[config.mk]
export PLATFORM = ihp-sg13g2
export DESIGN_NAME = rps_arbiter
export DESIGN_NICKNAME = d
export VERILOG_FILES = /design/src/rtl/rps_pkg.sv /design/src/rtl/rps_pick.sv /design/src/rtl/rps_arbiter.sv
export SDC_FILE = /design/constraint.sdc
export NUM_CORES = 1
export LEC_CHECK = 0
export CAP_MARGIN = 30
export CORE_UTILIZATION = 45
export DETAILED_ROUTE_END_ITERATION = 12
export DONT_BUFFER_PORTS = 1
export GPL_TIMING_DRIVEN = 0
export PLACE_DENSITY = 0.62
export SETUP_SLACK_MARGIN = 0.2
export SLEW_MARGIN = 20
export SYNTH_ARGS = -nofsm -noshare
export SYNTH_HDL_FRONTEND = slang
export SYNTH_SLANG_ARGS = --single-unit
[constraint.sdc]
create_clock -name clock -period 1.3 [get_ports clock]
set_input_delay 0 -clock clock [delete_from_list [all_inputs] [get_ports clock]]
set_output_delay 0 -clock clock [all_outputs]
set_load 0.01 [all_outputs]
[src/rtl/rps_pkg.sv]
// ============================================================================
// rps_pkg
// ----------------------------------------------------------------------------
// Shared definitions for the rps_arbiter slice.
//
// Contents:
//   DEFAULT_N        default number of requesters (power of two, >= 2)
//   DEFAULT_MAX_HOLD default hold limit in cycles (0 = unlimited)
//   state_t          arbiter FSM state: IDLE (no owner) / BUSY (owner held)
// ============================================================================
package rps_pkg;

    localparam int DEFAULT_N        = 4;
    localparam int DEFAULT_MAX_HOLD = 4;

    typedef enum logic {
        IDLE = 1'b0,
        BUSY = 1'b1
    } state_t;

endpackage : rps_pkg

[src/rtl/rps_pick.sv]
// ============================================================================
// rps_pick
// ----------------------------------------------------------------------------
// Combinational rotating first-one finder. Scans the request vector starting
// at index 'start' and moving upward, wrapping modulo N. It ignores any
// request whose bit is set in 'exclude'.
//
// Parameters:
//   N        number of request lines (power of two, >= 2)
//
// Ports:
//   req      input  [N-1:0]          request lines
//   start    input  [$clog2(N)-1:0]  first index examined
//   exclude  input  [N-1:0]          requests masked out of the search
//   onehot   output [N-1:0]          one-hot winner, zero when none found
//   idx      output [$clog2(N)-1:0]  winner index, zero when none found
//   found    output                  a winner exists
// ============================================================================
module rps_pick #(
    parameter int N = 4
) (
    input  logic [N-1:0]         req,
    input  logic [$clog2(N)-1:0] start,
    input  logic [N-1:0]         exclude,
    output logic [N-1:0]         onehot,
    output logic [$clog2(N)-1:0] idx,
    output logic                 found
);

    localparam int W = $clog2(N);

    logic [N-1:0] candidates;

    assign candidates = req & ~exclude;

    // Because N is a power of two, the W-bit sum start+i wraps modulo N on
    // its own. The first hit in scan order wins. Later hits are ignored
    // once 'found' is set.
    always_comb begin
        logic [W-1:0] pos;
        onehot = '0;
        idx    = '0;
        found  = 1'b0;
        pos    = '0;
        for (int i = 0; i < N; i++) begin
            pos = start + W'(i);
            if (!found && candidates[pos]) begin
                found       = 1'b1;
                idx         = pos;
                onehot[pos] = 1'b1;
            end
        end
    end

endmodule : rps_pick

[src/rtl/rps_arbiter.sv]
// ============================================================================
// rps_arbiter
// ----------------------------------------------------------------------------
// N-way arbiter. It selects either round-robin or fixed-priority arbitration
// and has an optional hold limit. A granted owner keeps the grant while it
// requests. If it exceeds MAX_HOLD cycles while others wait, the grant is
// passed on. Grant outputs come straight from registers, so no combinational
// path runs from req to gnt.
//
// Parameters:
//   N          number of requesters (power of two, >= 2)
//   MAX_HOLD   maximum cycles an owner keeps the grant while others wait;
//              0 disables the limit
//
// Ports:
//   clock      input                   rising-edge clock
//   reset_n    input                   asynchronous active-low reset
//   en         input                   arbitration enable
//   req        input  [N-1:0]          request lines
//   mode       input                   0 = round-robin, 1 = fixed priority
//   gnt        output [N-1:0]          registered one-hot (or zero) grant
//   gnt_idx    output [$clog2(N)-1:0]  index of the granted requester
//   gnt_valid  output                  gnt is non-zero
//   ptr        output [$clog2(N)-1:0]  round-robin priority pointer
// ============================================================================
module rps_arbiter
    import rps_pkg::*;
#(
    parameter int N        = DEFAULT_N,
    parameter int MAX_HOLD = DEFAULT_MAX_HOLD
) (
    input  logic                 clock,
    input  logic                 reset_n,
    input  logic                 en,
    input  logic [N-1:0]         req,
    input  logic                 mode,
    output logic [N-1:0]         gnt,
    output logic [$clog2(N)-1:0] gnt_idx,
    output logic                 gnt_valid,
    output logic [$clog2(N)-1:0] ptr
);

    localparam int W         = $clog2(N);
    localparam int HOLD_W    = (MAX_HOLD > 2) ? $clog2(MAX_HOLD) : 1;
    localparam int HOLD_LAST = (MAX_HOLD > 0) ? MAX_HOLD - 1 : 0;

    state_t              state;
    state_t              next_state;
    logic [HOLD_W-1:0]   hold_cnt;
    logic [HOLD_W-1:0]   hold_next;
    logic [N-1:0]        gnt_next;
    logic [W-1:0]        idx_next;
    logic                valid_next;
    logic [W-1:0]        ptr_next;

    logic                req_owner;
    logic                limit_hit;
    logic                rearb_limit;
    logic                take_new;

    logic [W-1:0]        pick_start;
    logic [N-1:0]        pick_exclude;
    logic [N-1:0]        pick_onehot;
    logic [W-1:0]        pick_idx;
    logic                pick_found;

    // gnt_idx always names the current owner while BUSY, so it serves as
    // the owner register. Outside BUSY its value is zero and unused.
    assign req_owner = req[gnt_idx];
    assign limit_hit = (MAX_HOLD > 0) && (hold_cnt == HOLD_W'(HOLD_LAST));

    // When the hold limit expires and the owner still requests, the owner
    // is masked out of the search. A hit then means someone else is waiting.
    // No hit means the owner stays.
    assign rearb_limit  = (state == BUSY) && req_owner && limit_hit;
    assign pick_exclude = rearb_limit ? gnt : '0;
    assign pick_start   = mode ? '0 : ptr;

    rps_pick #(
        .N (N)
    ) u_pick (
        .req     (req),
        .start   (pick_start),
        .exclude (pick_exclude),
        .onehot  (pick_onehot),
        .idx     (pick_idx),
        .found   (pick_found)
    );

    // FSM state register
    always_ff @(posedge clock or negedge reset_n) begin
        if (!reset_n) begin
            state <= IDLE;
        end else begin
            state <= next_state;
        end
    end

    // Next-state logic. 'take_new' marks cycles where the search winner
    // is loaded as a new owner. Disabling the block overrides everything.
    always_comb begin
        next_state = state;
        take_new   = 1'b0;
        if (!en) begin
            next_state = IDLE;
        end else begin
            case (state)
                IDLE: begin
                    if (pick_found) begin
                        next_state = BUSY;
                        take_new   = 1'b1;
                    end
                end
                BUSY: begin
                    if (!req_owner) begin
                        if (pick_found) begin
                            take_new = 1'b1;
                        end else begin
                            next_state = IDLE;
                        end
                    end else if (limit_hit && pick_found) begin
                        take_new = 1'b1;
                    end
                end
                default: begin
                    next_state = IDLE;
                end
            endcase
        end
    end

    // Output / datapath next values. A new grant clears the hold counter.
    // In round-robin mode it also moves the pointer just past the winner.
    // A kept grant advances the hold counter up to its saturation value.
    always_comb begin
        gnt_next   = gnt;
        idx_next   = gnt_idx;
        valid_next = gnt_valid;
        ptr_next   = ptr;
        hold_next  = hold_cnt;
        if (next_state == IDLE) begin
            gnt_next   = '0;
            idx_next   = '0;
            valid_next = 1'b0;
            hold_next  = '0;
        end else if (take_new) begin
            gnt_next   = pick_onehot;
            idx_next   = pick_idx;
            valid_next = 1'b1;
            hold_next  = '0;
            if (!mode) begin
                ptr_next = pick_idx + W'(1);
            end
        end else if ((MAX_HOLD > 0) && !limit_hit) begin
            hold_next = hold_cnt + HOLD_W'(1);
        end
    end

    // Output and bookkeeping registers
    always_ff @(posedge clock or negedge reset_n) begin
        if (!reset_n) begin
            gnt       <= '0;
            gnt_idx   <= '0;
            gnt_valid <= 1'b0;
            ptr       <= '0;
            hold_cnt  <= '0;
        end else begin
            gnt       <= gnt_next;
            gnt_idx   <= idx_next;
            gnt_valid <= valid_next;
            ptr       <= ptr_next;
            hold_cnt  <= hold_next;
        end
    end

endmodule : rps_arbiter

# [Word level (Yosys, flattened, before mapping)]
# Index checks and enable logic that the tools add are counted.
[op_classes] addsub=5 magnitude_cmp=9 eq_ne=3 muxes=49 bitwise_logic=7 n_reduce_logical=14
[ops] operator="2-to-1 mux 4 bit" count=7
[ops] operator="2-to-1 mux 1 bit" count=21
[ops] operator="2-to-1 mux 2 bit" count=10
[ops] operator="less-than comparator 2 x 3 -> 1 bit (second input constant)" count=5
[ops] operator="bitwise OR 4 bit" count=3
[ops] operator="binary-select mux 1 bit (select 2 bit)" count=5
[ops] operator="logical AND 1 bit" count=10
[ops] operator="demux 1 bit (select 2 bit)" count=4
[ops] operator=">= comparator 2 x 1 -> 1 bit (second input constant)" count=4
[ops] operator="adder 2 x 1 -> 2 bit (second input constant)" count=3
[ops] operator="adder 2 bit (second input constant)" count=2
[ops] operator="AND 4 bit" count=1
[ops] operator="NOT 4 bit" count=1
[ops] operator="one-hot mux 1 bit (2 select lines)" count=2
[ops] operator="zero test 1 bit" count=3
[ops] operator="inequality test 3 x 2 -> 1 bit (second input constant)" count=1
[ops] operator="AND reduction 3 bit" count=1
[ops] operator="== test 2 bit (second input constant)" count=1
[ops] operator="inequality test 2 x 1 -> 1 bit (second input constant)" count=1
[ops] operator="NOT 1 bit" count=2
[totals] regBits=12 input_bits=8 output_inout_bits=9 wordCells=93

# [Longest topological paths before layout]
# Gate-level depths: netlist of run 1.
[depth] ltp_word=26 ltp_mapped=10 mapped_depth_nobuf=8

# [Modules after synthesis]
# Synthesis of run 1 repeated with hierarchy kept, for this count alone.
[hier_totals] cells_unflattened=102 hier_area_um2=1475.0
[by_module_without_submodules] module="rps_arbiter" n_inst=1 cells_each=68 area_each_um2=1141.2 seq_area_each_um2=587.9
[by_module_without_submodules] module="rps_pick" n_inst=1 cells_each=34 area_each_um2=333.8 seq_area_each_um2=0.0

# [Worst setup path before layout of run 1]
# No wires, ideal clock.
[synth_path] kind="flip-flop to flip-flop" from="register gnt_idx[0]" to="register gnt[3]" setup_time_ps=127 t_arrival_ps=1346 t_required_ps=1173 path_slack_ps=-173 stages_incl_launch_ff=11 n_path_buf=2 synth_period_minus_slack_ps=1473 cell_sequence="dfrbpq_1 mux4_1 buf_8 a21o_2 buf_8 mux4_1 nor3_2 a21oi_1 o21ai_1 a21oi_1 o21ai_1"
[synth_between] elab_chain_cells=25 elab_cells_between_ends=44 classes_between="eq/ne (1); mux (29); bitwise (5); reduce/logical (9)"
[synth_rtl] element="from (decl)" line="rps_arbiter.sv:38" source="output logic [$clog2(N)-1:0] gnt_idx,"
[synth_rtl] element="from (signal assigned)" line="rps_arbiter.sv:169" source="gnt_idx <= idx_next;"
[synth_rtl] element="binary-select mux 1 bit (select 2 bit) (*)" line="rps_arbiter.sv:69" source="assign req_owner = req[gnt_idx];"
[synth_rtl] element="2-to-1 mux 1 bit (not written as such) (*)" line="rps_arbiter.sv:69"
[synth_rtl] element="logical AND 1 bit (2 in a row)" line="rps_arbiter.sv:75" source="assign rearb_limit = (state == BUSY) && req_owner && limit_hit;"
[synth_rtl] element="2-to-1 mux 4 bit" line="rps_arbiter.sv:76" source="assign pick_exclude = rearb_limit ? gnt : '0;"
[synth_rtl] element="NOT 4 bit" line="rps_pick.sv:34" source="assign candidates = req & ~exclude;"
[synth_rtl] element="AND 4 bit" line="rps_pick.sv:34"
[synth_rtl] element="binary-select mux 1 bit (select 2 bit)" line="rps_pick.sv:47" source="if (!found && candidates[pos]) begin"
[synth_rtl] element="2-to-1 mux 1 bit (not written as such)" line="rps_pick.sv:47"
[synth_rtl] element="(+8 left out)"
[synth_rtl] element="logical AND 1 bit" line="rps_pick.sv:47"
[synth_rtl] element="2-to-1 mux 1 bit" line="rps_pick.sv:47"
[synth_rtl] element="logical AND 1 bit" line="rps_arbiter.sv:121" source="end else if (limit_hit && pick_found) begin"
[synth_rtl] element="2-to-1 mux 1 bit" line="rps_arbiter.sv:121"
[synth_rtl] element="2-to-1 mux 1 bit" line="rps_arbiter.sv:115" source="if (!req_owner) begin"
[synth_rtl] element="one-hot mux 1 bit (2 select lines)" line="rps_arbiter.sv:107" source="case (state)"
[synth_rtl] element="2-to-1 mux 1 bit" line="rps_arbiter.sv:104" source="if (!en) begin"
[synth_rtl] element="inequality test 2 x 1 -> 1 bit (no line)"
[synth_rtl] element="to (signal assigned)" line="rps_arbiter.sv:168" source="gnt <= gnt_next;"
[synth_rtl] element="to (decl)" line="rps_arbiter.sv:37" source="output logic [N-1:0] gnt,"
# Every way passes the cells marked *; elsewhere a longest branch is shown, timed or not. The select of a mux whose other input is x is not followed.
# A chain may end at the register's enable or synchronous reset.

# [Worst setup path in the final report of run 1]
[layout_path] from="register gnt_idx[0]" to="register ptr[1]"
[layout_between] elab_chain_cells=25 elab_cells_between_ends=40 classes_between="add/sub (1); mux (27); bitwise (2); reduce/logical (10)"
[layout_rtl] element="binary-select mux 1 bit (select 2 bit) (*)" line="rps_arbiter.sv:69"
[layout_rtl] element="2-to-1 mux 1 bit (not written as such) (*)" line="rps_arbiter.sv:69"
[layout_rtl] element="logical AND 1 bit (2 in a row)" line="rps_arbiter.sv:75"
[layout_rtl] element="2-to-1 mux 4 bit" line="rps_arbiter.sv:76"
[layout_rtl] element="NOT 4 bit" line="rps_pick.sv:34"
[layout_rtl] element="AND 4 bit" line="rps_pick.sv:34"
[layout_rtl] element="binary-select mux 1 bit (select 2 bit)" line="rps_pick.sv:47"
[layout_rtl] element="2-to-1 mux 1 bit (not written as such)" line="rps_pick.sv:47"
[layout_rtl] element="(+8 left out)"
[layout_rtl] element="logical AND 1 bit" line="rps_pick.sv:47"
[layout_rtl] element="2-to-1 mux 1 bit" line="rps_pick.sv:47"
[layout_rtl] element="logical AND 1 bit" line="rps_arbiter.sv:121"
[layout_rtl] element="2-to-1 mux 1 bit" line="rps_arbiter.sv:121"
[layout_rtl] element="2-to-1 mux 1 bit" line="rps_arbiter.sv:115"
[layout_rtl] element="one-hot mux 1 bit (2 select lines)" line="rps_arbiter.sv:107"
[layout_rtl] element="2-to-1 mux 1 bit" line="rps_arbiter.sv:104"
[layout_rtl] element="AND reduction 3 bit (no line)"
[layout_rtl] element="to (signal assigned)" line="rps_arbiter.sv:171" source="ptr <= ptr_next;"
[layout_rtl] element="to (decl)" line="rps_arbiter.sv:40" source="output logic [$clog2(N)-1:0] ptr"
# Marked as above.

==> flow_metrics.tcl, run 1 <==
set metrics [dict create \
    worstSetupPathType "reg2reg" \
    nets 185 \
    pre_cts_ws_ns -0.718 \
    endpoint_kind "flip-flop" \
    max_freq_ghz 0.563 \
    cts_tree "done" \
    rsz0062_at_grt "true" \
    cts_buffers 3 \
    p_leak_uw 0.111 \
    netlist_instances 136 \
    power_uw 1600 \
    place.port_buffers 0 \
    critPathSlowestCell "mux4_1" \
    first_iter_violations 70 \
    synth.distinct_cells 28 \
    path_delay_family "compound AO/OA/AOI/OAI gates" \
    die_y_um 100 \
    synth-main-ff-cell "dfrbpq_1" \
    fin_crit_sh_pct 137 \
    cp_cell_sequence "mux4_1 -> buf_8 -> buf_16 -> a21o_2 -> buf_8 -> buf_16 -> nand3_1 -> nor3_2 -> a221oi_1 -> o21ai_1 -> o21ai_1 -> a21oi_1" \
    dr_wl_metal4_um 210 \
    num_rows 16 \
    grt_util_all_layers_pct 6.26 \
    clkSinkCount 12 \
    timing.final.crit_period_ns 1.78 \
    pwr_density_cell_nw_per_um2 644 \
    comb_power_share_pct 48.8 \
    clkPwrFrac_pct 8.2 \
    syn_area_per_cell_um2 14.1 \
    seq_power_share_pct 43.0 \
    slew_headroom_pct 90.5 \
    clockBufferDepth 2 \
    drv_cap 0 \
    violations "negative setup slack" \
    cp-start-kind "flip-flop" \
    path_max_fanout 7 \
    wl_per_cell_um 25.2 \
    grt.overflow.total 0 \
    vias 1186 \
    synth_seq_cells 12 \
    synth_nets 144 \
    fp.dieArea_um2 10100 \
    r2r_slack_ns -0.48 \
    insertion_delay_ns 0.17 \
    hp-class "in2reg" \
    required_ns 1.35 \
    antenna_left 0 \
    report.final.setup_viol 12 \
    viasPerCell 6.74 \
    yosysMostFrequentCell "o21ai_1" \
    gp_congestion 0.464 \
    tightest_slew_ns 0.239 \
    dpl.hpwl_mm 2.99 \
    clkTransAtPathRegs_ns 0.06 \
    drv_fanout 0 \
    yosys.area.top_type "dfrbpq_1" \
    start_util_pct 48.9 \
    taps 0 \
    p_int_uw 1080 \
    synth_top_area_share_pct 30.7 \
    drt-metal2-wl_mm 2.19 \
    chipWidth_um 100 \
    grt_max_degree 13 \
    wl_metal3_mm 2.04 \
    grt_pass1_vias 1114 \
    core-area_um2 3920 \
    seq_area_frac_synth_pct 30.7 \
    synth_area_um2 1920 \
    switchingPower_uw 521 \
    htree_levels 1 \
    routed_wl_mm 4.44 \
    drv_slew 0 \
    clock_skew_ns 0.00486 \
    synth_common_cells "18 x o21ai_1, 13 x a21oi_1, 13 x nand3_1" \
    yosys-top-cells-area "dfrbpq_1 31%, o21ai_1 8.5%, a21oi_1 6.1%, nand3_1 6.1%, mux4_1 6.0%" \
    dr.pass1.iters 4 \
    synth-warning-count 1 \
    area_growth_syn_to_layout_pct 29.2 \
    grt_pass1_wl_mm 7.01 \
    p_sw_share_pct 32.6 \
    layout-drive-gt1-share_pct 23.3 \
    drcViolationCount 0 \
    io_pins 17 \
    worst-path-buf-inv 4 \
    cts_root_buf "buf_2" \
    antenna_found_initial 0 \
    finalHoldViolCount 0 \
    irDropWorstVdd_mv 7.34 \
    n_antenna_cell 0 \
    crit_path_max_incr_delay_ns 0.28 \
    status "complete, but fails checks" \
    arrival_ns 1.83 \
    fin_ws_ns -0.477 \
]
-- state kept, by name (all words and copies together), names as in the netlist --
signal,cells
gnt,4
ptr,2
state,1
hold_cnt,2
gnt_valid,1
gnt_idx,2
-- layer usage --
layer   GRT usage, %  vias to the layer above  part of all wire, %
Metal5             0                        -                    0
Metal4             0                        0                  4.7
Metal3          9.80                       47                   46
Metal2          16.0                      560                   49
Metal1             -                      579                    -
-- worst min-delay path: cells and delay by family --
kind / cells / cell delay [ns]
compound gates: 1 / 0.04
buf+inv: 1 / 0.09
simple gates: 2 / 0.10
-- timing repair --
action,4_1_cts,5_1_grt
hold buffers,2,0
setup buffers,18,9
pin swaps,14,19
endpoints found under the hold margin,13,0
setup endpoints to repair,12,12
resized for setup,19,12
-- placed cells by master (no fill, tap or decap), drive strengths merged, types with 5 or more instances in the layout --
cell | synthesis | final
a21o | 5 | 5
a21oi | 14 | 14
buf | 10 | 48
dfrbpq | 12 | 12
inv | 10 | 10
nand2 | 14 | 14
nand3 | 13 | 13
nor2 | 11 | 11
nor3 | 7 | 7
o21ai | 18 | 18
-- worst paths after layout --
kind,start,to,cells past startpoint
setup / recovery,gnt_idx[0],ptr[1],12
hold / removal,mode,ptr[1],4
setup reg to reg,gnt_idx[0],ptr[1],12
hold reg to reg,gnt_idx[0],gnt_idx[0],2
max in group asynchronous,reset_n,gnt[3],2
min in group asynchronous,reset_n,state,2
-- cell families (layout without fill, tap and decap cells) --
kind of cell / count (synthesis) / after routing / synth area share (%)
AO/OA/AOI/OAI: 40 / 40 / 20.7
XOR/XNOR: 1 / 1 / 0.757
buffers and inverters: 20 / 60 / 12.4
flip-flops: 12 / 12 / 30.7
multiplexers: 4 / 4 / 6.91
AND/OR/NAND/NOR: 59 / 59 / 28.6
-- per-stage QoR --
step                      std cells  area, um2  utilization (%)  hold WS [ns]  setup TNS [ns]
final                           176       2480             63.2        0.0938           -4.90
after global routing            176       2480             63.2         0.113           -6.17
after detailed placement        141       1980             50.5         0.102           -6.82
after floorplan                 136       1940                -        0.0970          -0.540
after global placement          136       1940             49.5         0.101           -1.99
after CTS                       165       2330             59.4         0.107           -4.03
-- power groups by stage --
| stage | logic, uW | clock network [uW] | registers [uW] |
|---|---|---|---|
| final | 779 | 131 | 687 |
| after global routing | 853 | 152 | 698 |
| after CTS | 701 | 134 | 690 |
| after detailed placement | 561 | 0 | 698 |
| after global placement | 543 | 0 | 699 |
| after floorplan | 463 | 0 | 673 |
-- area by class of cell --
cell class,instances,area [um2]
timing repair buffer,36,470
inverter,10,56.2
buffer,10,200
sequential,12,590
clock buffer,4,34.5
multi-input combinational,104,1130
fill,203,1440
(Power assumes the default switching activity.)
==> run 2, diff against run 1 <==
Settings changed: CORE_AREA from default to 18 18 81 84, CORE_UTILIZATION 45 to default, DIE_AREA from default to 0 0 99 102, PLACE_DENSITY 0.62 to 0.67.
==> flow_metrics.tcl, run 2 (synthesis gave the netlist of run 1 again) <==
set metrics [dict create \
    status "complete, but fails checks" \
    violations "negative setup slack" \
    viasPerCell 6.62 \
    grt_pass1_wl_mm 7.02 \
    first_iter_violations 101 \
    io_pins 17 \
    comb_power_share_pct 48.1 \
    hp-class "in2reg" \
    timing.final.crit_period_ns 1.78 \
    report.final.setup_viol 12 \
    hold_slack_ns 0.120 \
    finalHoldViolCount 0 \
    p_leak_uw 0.112 \
    clock_skew_ns 0.00253 \
    gp_congestion 0.458 \
    grt_max_degree 13 \
    dpl.hpwl_mm 2.99 \
    wl_metal3_mm 1.93 \
    setup_tns_ns -4.48 \
    final_common_cell "buf_1" \
    place_area_um2 1980 \
    path_delay_family "compound AO/OA/AOI/OAI gates" \
    clkTransAtPathRegs_ns 0.07 \
    pwr_density_cell_nw_per_um2 625 \
    die_y_um 102 \
    htree_levels 1 \
    core-area_um2 4010 \
    stdcell_area_um2 2490 \
    antenna_found_initial 0 \
    endpoint_kind "flip-flop" \
    start_util_pct 47.8 \
    power_uw 1560 \
    fp.dieArea_um2 10100 \
    cts_tree "done" \
    dr.pass1.iters 4 \
    antenna_left 0 \
    post-route-util_pct 62.1 \
    max_freq_ghz 0.561 \
    cp_cell_sequence "mux4_1 -> buf_8 -> buf_16 -> a21o_2 -> buf_8 -> buf_16 -> buf_16 -> nor3_2 -> a221oi_1 -> buf_2 -> o21ai_1 -> o21ai_1 -> o21ai_1" \
    crit_path_max_incr_delay_ns 0.27 \
    grt_util_all_layers_pct 6.09 \
    seq_power_share_pct 43.8 \
    layout-drive-gt1-share_pct 26.0 \
    p_sw_share_pct 32.8 \
    dr_wl_metal4_um 211 \
    n_antenna_cell 0 \
    chipWidth_um 99 \
    required_ns 1.34 \
    irDropWorstVdd_mv 4.65 \
    taps 0 \
    p_int_uw 1050 \
    drv_fanout 0 \
    drv_cap 0 \
    register_area_um2 590 \
    area_growth_syn_to_layout_pct 29.9 \
    insertion_delay_ns 0.17 \
    grt_pass1_vias 1124 \
    fin_crit_sh_pct 137 \
    wl_per_cell_um 24.4 \
    multi_input_area_um2 1160 \
    tightest_slew_ns 0.232 \
    clkSinkCount 12 \
    largest_register "gnt" \
    num_rows 17 \
    slew_headroom_pct 90.7 \
    drv_slew 0 \
    drt-metal2-wl_mm 2.18 \
    largest_reg_flops 4 \
    arrival_ns 1.82 \
    fillers 220 \
    switchingPower_uw 511 \
    final_cell_mix "24 x buf_1, 18 x o21ai_1, 13 x nand3_1" \
    cts_root_buf "buf_2" \
    critPathSlowestCell "mux4_1" \
    clockBufferDepth 2 \
    drcViolationCount 0 \
    cp-start-kind "flip-flop" \
    vias 1171 \
    fin_ws_ns -0.482 \
    path_max_fanout 4 \
    rsz0062_at_grt "true" \
    cts_buffers 3 \
    worst-path-buf-inv 6 \
    clkPwrFrac_pct 8.1 \
    routed_wl_mm 4.32 \
    worstSetupPathType "reg2reg" \
    nets 186 \
    grt.overflow.total 0 \
    place.port_buffers 0 \
]
-- run 2: cell count changes in the layout (fill, tap and decap cells not counted), moves of 2 or more --
| cell | delta |
|---|---|
| buf_2 | +5 |
| nor3_2 | +2 |
| nor3_1 | -2 |
| buf_4 | -2 |
-- run 2: final cells by class --
class / instances / area share [%]
flip-flops and latches: 12 / 23.7
repair buffers: 37 / 17.9
inverters: 10 / 2.26
clock buffers: 4 / 1.38
multi-input cells: 104 / 46.4
plain buffers: 10 / 8.38
-- run 2: power groups by stage --
stage          registers, uW  logic [uW]  clock network (uW)
5_1_grt                  691         814                 149
3_5_place_dp             694         562                   0
2_1_floorplan            673         463                   0
4_1_cts                  685         691                 131
6_report                 681         749                 126
3_3_place_gp             695         540                   0
-- run 2: worst paths after layout --
path | cells past startpoint | end | slack (ns) | start
worst max-delay path | 13 | gnt[1] | -0.48 | gnt_idx[0]
worst min-delay path | 3 | ptr[1] | 0.12 | mode
worst max register to register | 13 | gnt[1] | -0.48 | gnt_idx[0]
worst min register to register | 2 | gnt_idx[0] | 0.34 | gnt_idx[0]
max in group asynchronous | 2 | gnt[0] | 0.69 | reset_n
min in group asynchronous | 2 | hold_cnt[0] | 0.48 | reset_n
-- run 2: tightest hold or removal path: cells and delay by family --
kind	cells	cell delay, ns
AO/OA/AOI/OAI	1	0.08
buffers and inverters	1	0.09
AND/OR/NAND/NOR	1	0.05
-- run 2: per-layer routing --
metal	up-vias	share of wire (%)	track usage (%)
Metal5	-	0	0
Metal3	48	45	9.07
Metal1	582	-	-
Metal2	541	50	15.6
Metal4	0	4.9	0.423
-- run 2: through the flow --
step	cells	setup WS, ns
final	177	-0.482
after global routing	177	-0.583
after CTS	166	-0.474
after detailed placement	141	-0.659
after global placement	136	-0.301
after floorplan	136	-0.132
-- run 2: timing repair --
action | in CTS | in global routing
hold buffers | 2 | 0
setup buffers | 19 | 9
hold endpoints to repair | 13 | 0
resized for setup | 17 | 15
pin swaps | 14 | 23
endpoints found under the setup margin | 12 | 12
==> run 3, diff against run 2 <==
Settings changed: PLACE_DENSITY 0.67 to 0.79.
==> flow_metrics.tcl, run 3 (synthesis gave the netlist of run 1 again) <==
set metrics [dict create \
    gp_congestion 0.456 \
    fin_ws_ns -0.505 \
    grt_util_all_layers_pct 6.18 \
    r2r_slack_ns -0.51 \
    fp.dieArea_um2 10100 \
    post-route-util_pct 63.3 \
    vias 1226 \
    antenna_left 0 \
    grt.overflow.total 0 \
    cp-start-kind "flip-flop" \
    routed_wl_mm 4.72 \
    p_sw_share_pct 32.6 \
    max_freq_ghz 0.554 \
    min_to "ptr[1]" \
    taps 0 \
    seq_power_share_pct 42.6 \
    dpl.hpwl_mm 3.08 \
    htree_levels 1 \
    endpoint_kind "flip-flop" \
    setup_tns_ns -4.26 \
    violations "negative setup slack" \
    clock_skew_ns 0.00709 \
    antenna_found_initial 0 \
    clkSinkCount 12 \
    cts_buffers 3 \
    grt_pass1_vias 1121 \
    critPathSlowestCell "mux4_1" \
    drv_cap 0 \
    die_y_um 102 \
    area_growth_syn_to_layout_pct 32.4 \
    comb_power_share_pct 49.6 \
    largest_register "gnt" \
    timing.final.crit_period_ns 1.81 \
    path_max_fanout 4 \
    fin_crit_sh_pct 139 \
    largest_reg_flops 4 \
    pre_cts_ws_ns -0.648 \
    chipWidth_um 99 \
    cts_tree "done" \
    wl_per_cell_um 26.5 \
    final_cell_mix "24 x buf_1, 18 x o21ai_1, 13 x nand3_1" \
    dr.pass1.iters 4 \
    cts_root_buf "buf_2" \
    hp-class "in2reg" \
    worstSetupPathType "reg2reg" \
    arrival_ns 1.85 \
    finalHoldViolCount 0 \
    required_ns 1.34 \
    pwr_density_cell_nw_per_um2 636 \
    rsz0062_at_grt "true" \
    min_from "mode" \
    hold_path_depth 4 \
    slew_headroom_pct 91.0 \
    grt_max_degree 13 \
    final_common_cell "buf_1" \
    p_int_uw 1090 \
    place.port_buffers 0 \
    irDropWorstVdd_mv 6.83 \
    r2r_end "gnt[3]" \
    p_leak_uw 0.112 \
    clockBufferDepth 2 \
    status "complete, but fails checks" \
    nets 187 \
    switchingPower_uw 527 \
    io_pins 17 \
    path_common_cell "buf_8" \
    grt_pass1_wl_mm 7.11 \
    n_antenna_cell 0 \
    crit_path_max_incr_delay_ns 0.24 \
    insertion_delay_ns 0.17 \
    num_rows 17 \
    drcViolationCount 0 \
    first_iter_violations 152 \
    drv_slew 0 \
    hold_slack_ns 0.121 \
    report.final.setup_viol 12 \
    clkTransAtPathRegs_ns 0.07 \
    r2r_cells 12 \
    layout-drive-gt1-share_pct 26.4 \
    reg2reg_from "gnt_idx[0]" \
    start_util_pct 47.8 \
    core-area_um2 4010 \
    clkPwrFrac_pct 7.8 \
    tightest_slew_ns 0.224 \
    drv_fanout 0 \
    viasPerCell 6.89 \
    cp_cell_sequence "mux4_1 -> buf_8 -> buf_16 -> buf_8 -> a21o_1 -> buf_8 -> buf_2 -> mux4_1 -> nand3_1 -> o21ai_1 -> a21oi_2 -> o21ai_1" \
    power_uw 1620 \
]
run 3: worst max path at each step:
stage                     cells past startpoint    endpoint       start
after floorplan                              10      gnt[3]  gnt_idx[0]
after global placement                       10      gnt[3]  gnt_idx[0]
after detailed placement                     13  gnt_idx[0]  gnt_idx[0]
after CTS                                    12      ptr[1]  gnt_idx[0]
after global routing                         12      ptr[1]  gnt_idx[0]
final                                        12      gnt[3]  gnt_idx[0]
run 3: cell type report:
type | instances | area (um2)
fillers | 211 | 1470
repair buffers | 38 | 497
clock buffers | 4 | 34.5
multi-input cells | 104 | 1140
flip-flops and latches | 12 | 593
plain buffers | 10 | 218
inverters | 10 | 56.2
run 3: per-stage QoR:
stage,area (um2),cells
after global routing,2540,178
after global placement,1940,136
final,2540,178
after CTS,2340,165
after detailed placement,1980,141
after floorplan,1940,136
run 3: repair_timing:
item                                    CTS  global route
hold buffers                              2             0
setup buffers                            18            11
hold endpoints to repair                 13             0
endpoints found under the setup margin   12            12
pin swaps                                17            10
gates resized for setup                  20            13
run 3: layer usage:
metal / vias up / GRT usage, % / wire length [um]
Metal3: 76 / 8.58 / 1860
Metal5: - / 0 / 12
Metal1: 587 / - / -
Metal2: 561 / 17.0 / 2430
Metal4: 2 / 0 / 415
run 3: power groups by stage:
stage               clock network [uW]  logic [uW]  registers [uW]
floorplan                            0         463             673
global placement                     0         531             695
detailed placement                   0         560             696
CTS                                128         705             687
global route                       143         863             699
finish                             125         802             688
run 3: worst max-delay path: cells and delay by family (launching register included):
| family | cells | cell delay (ns) |
|---|---|---|
| compound gates | 4 | 0.49 |
| buf+inv | 5 | 0.39 |
| mux | 2 | 0.40 |
| flops | 1 | 0.22 |
| simple gates | 1 | 0.16 |
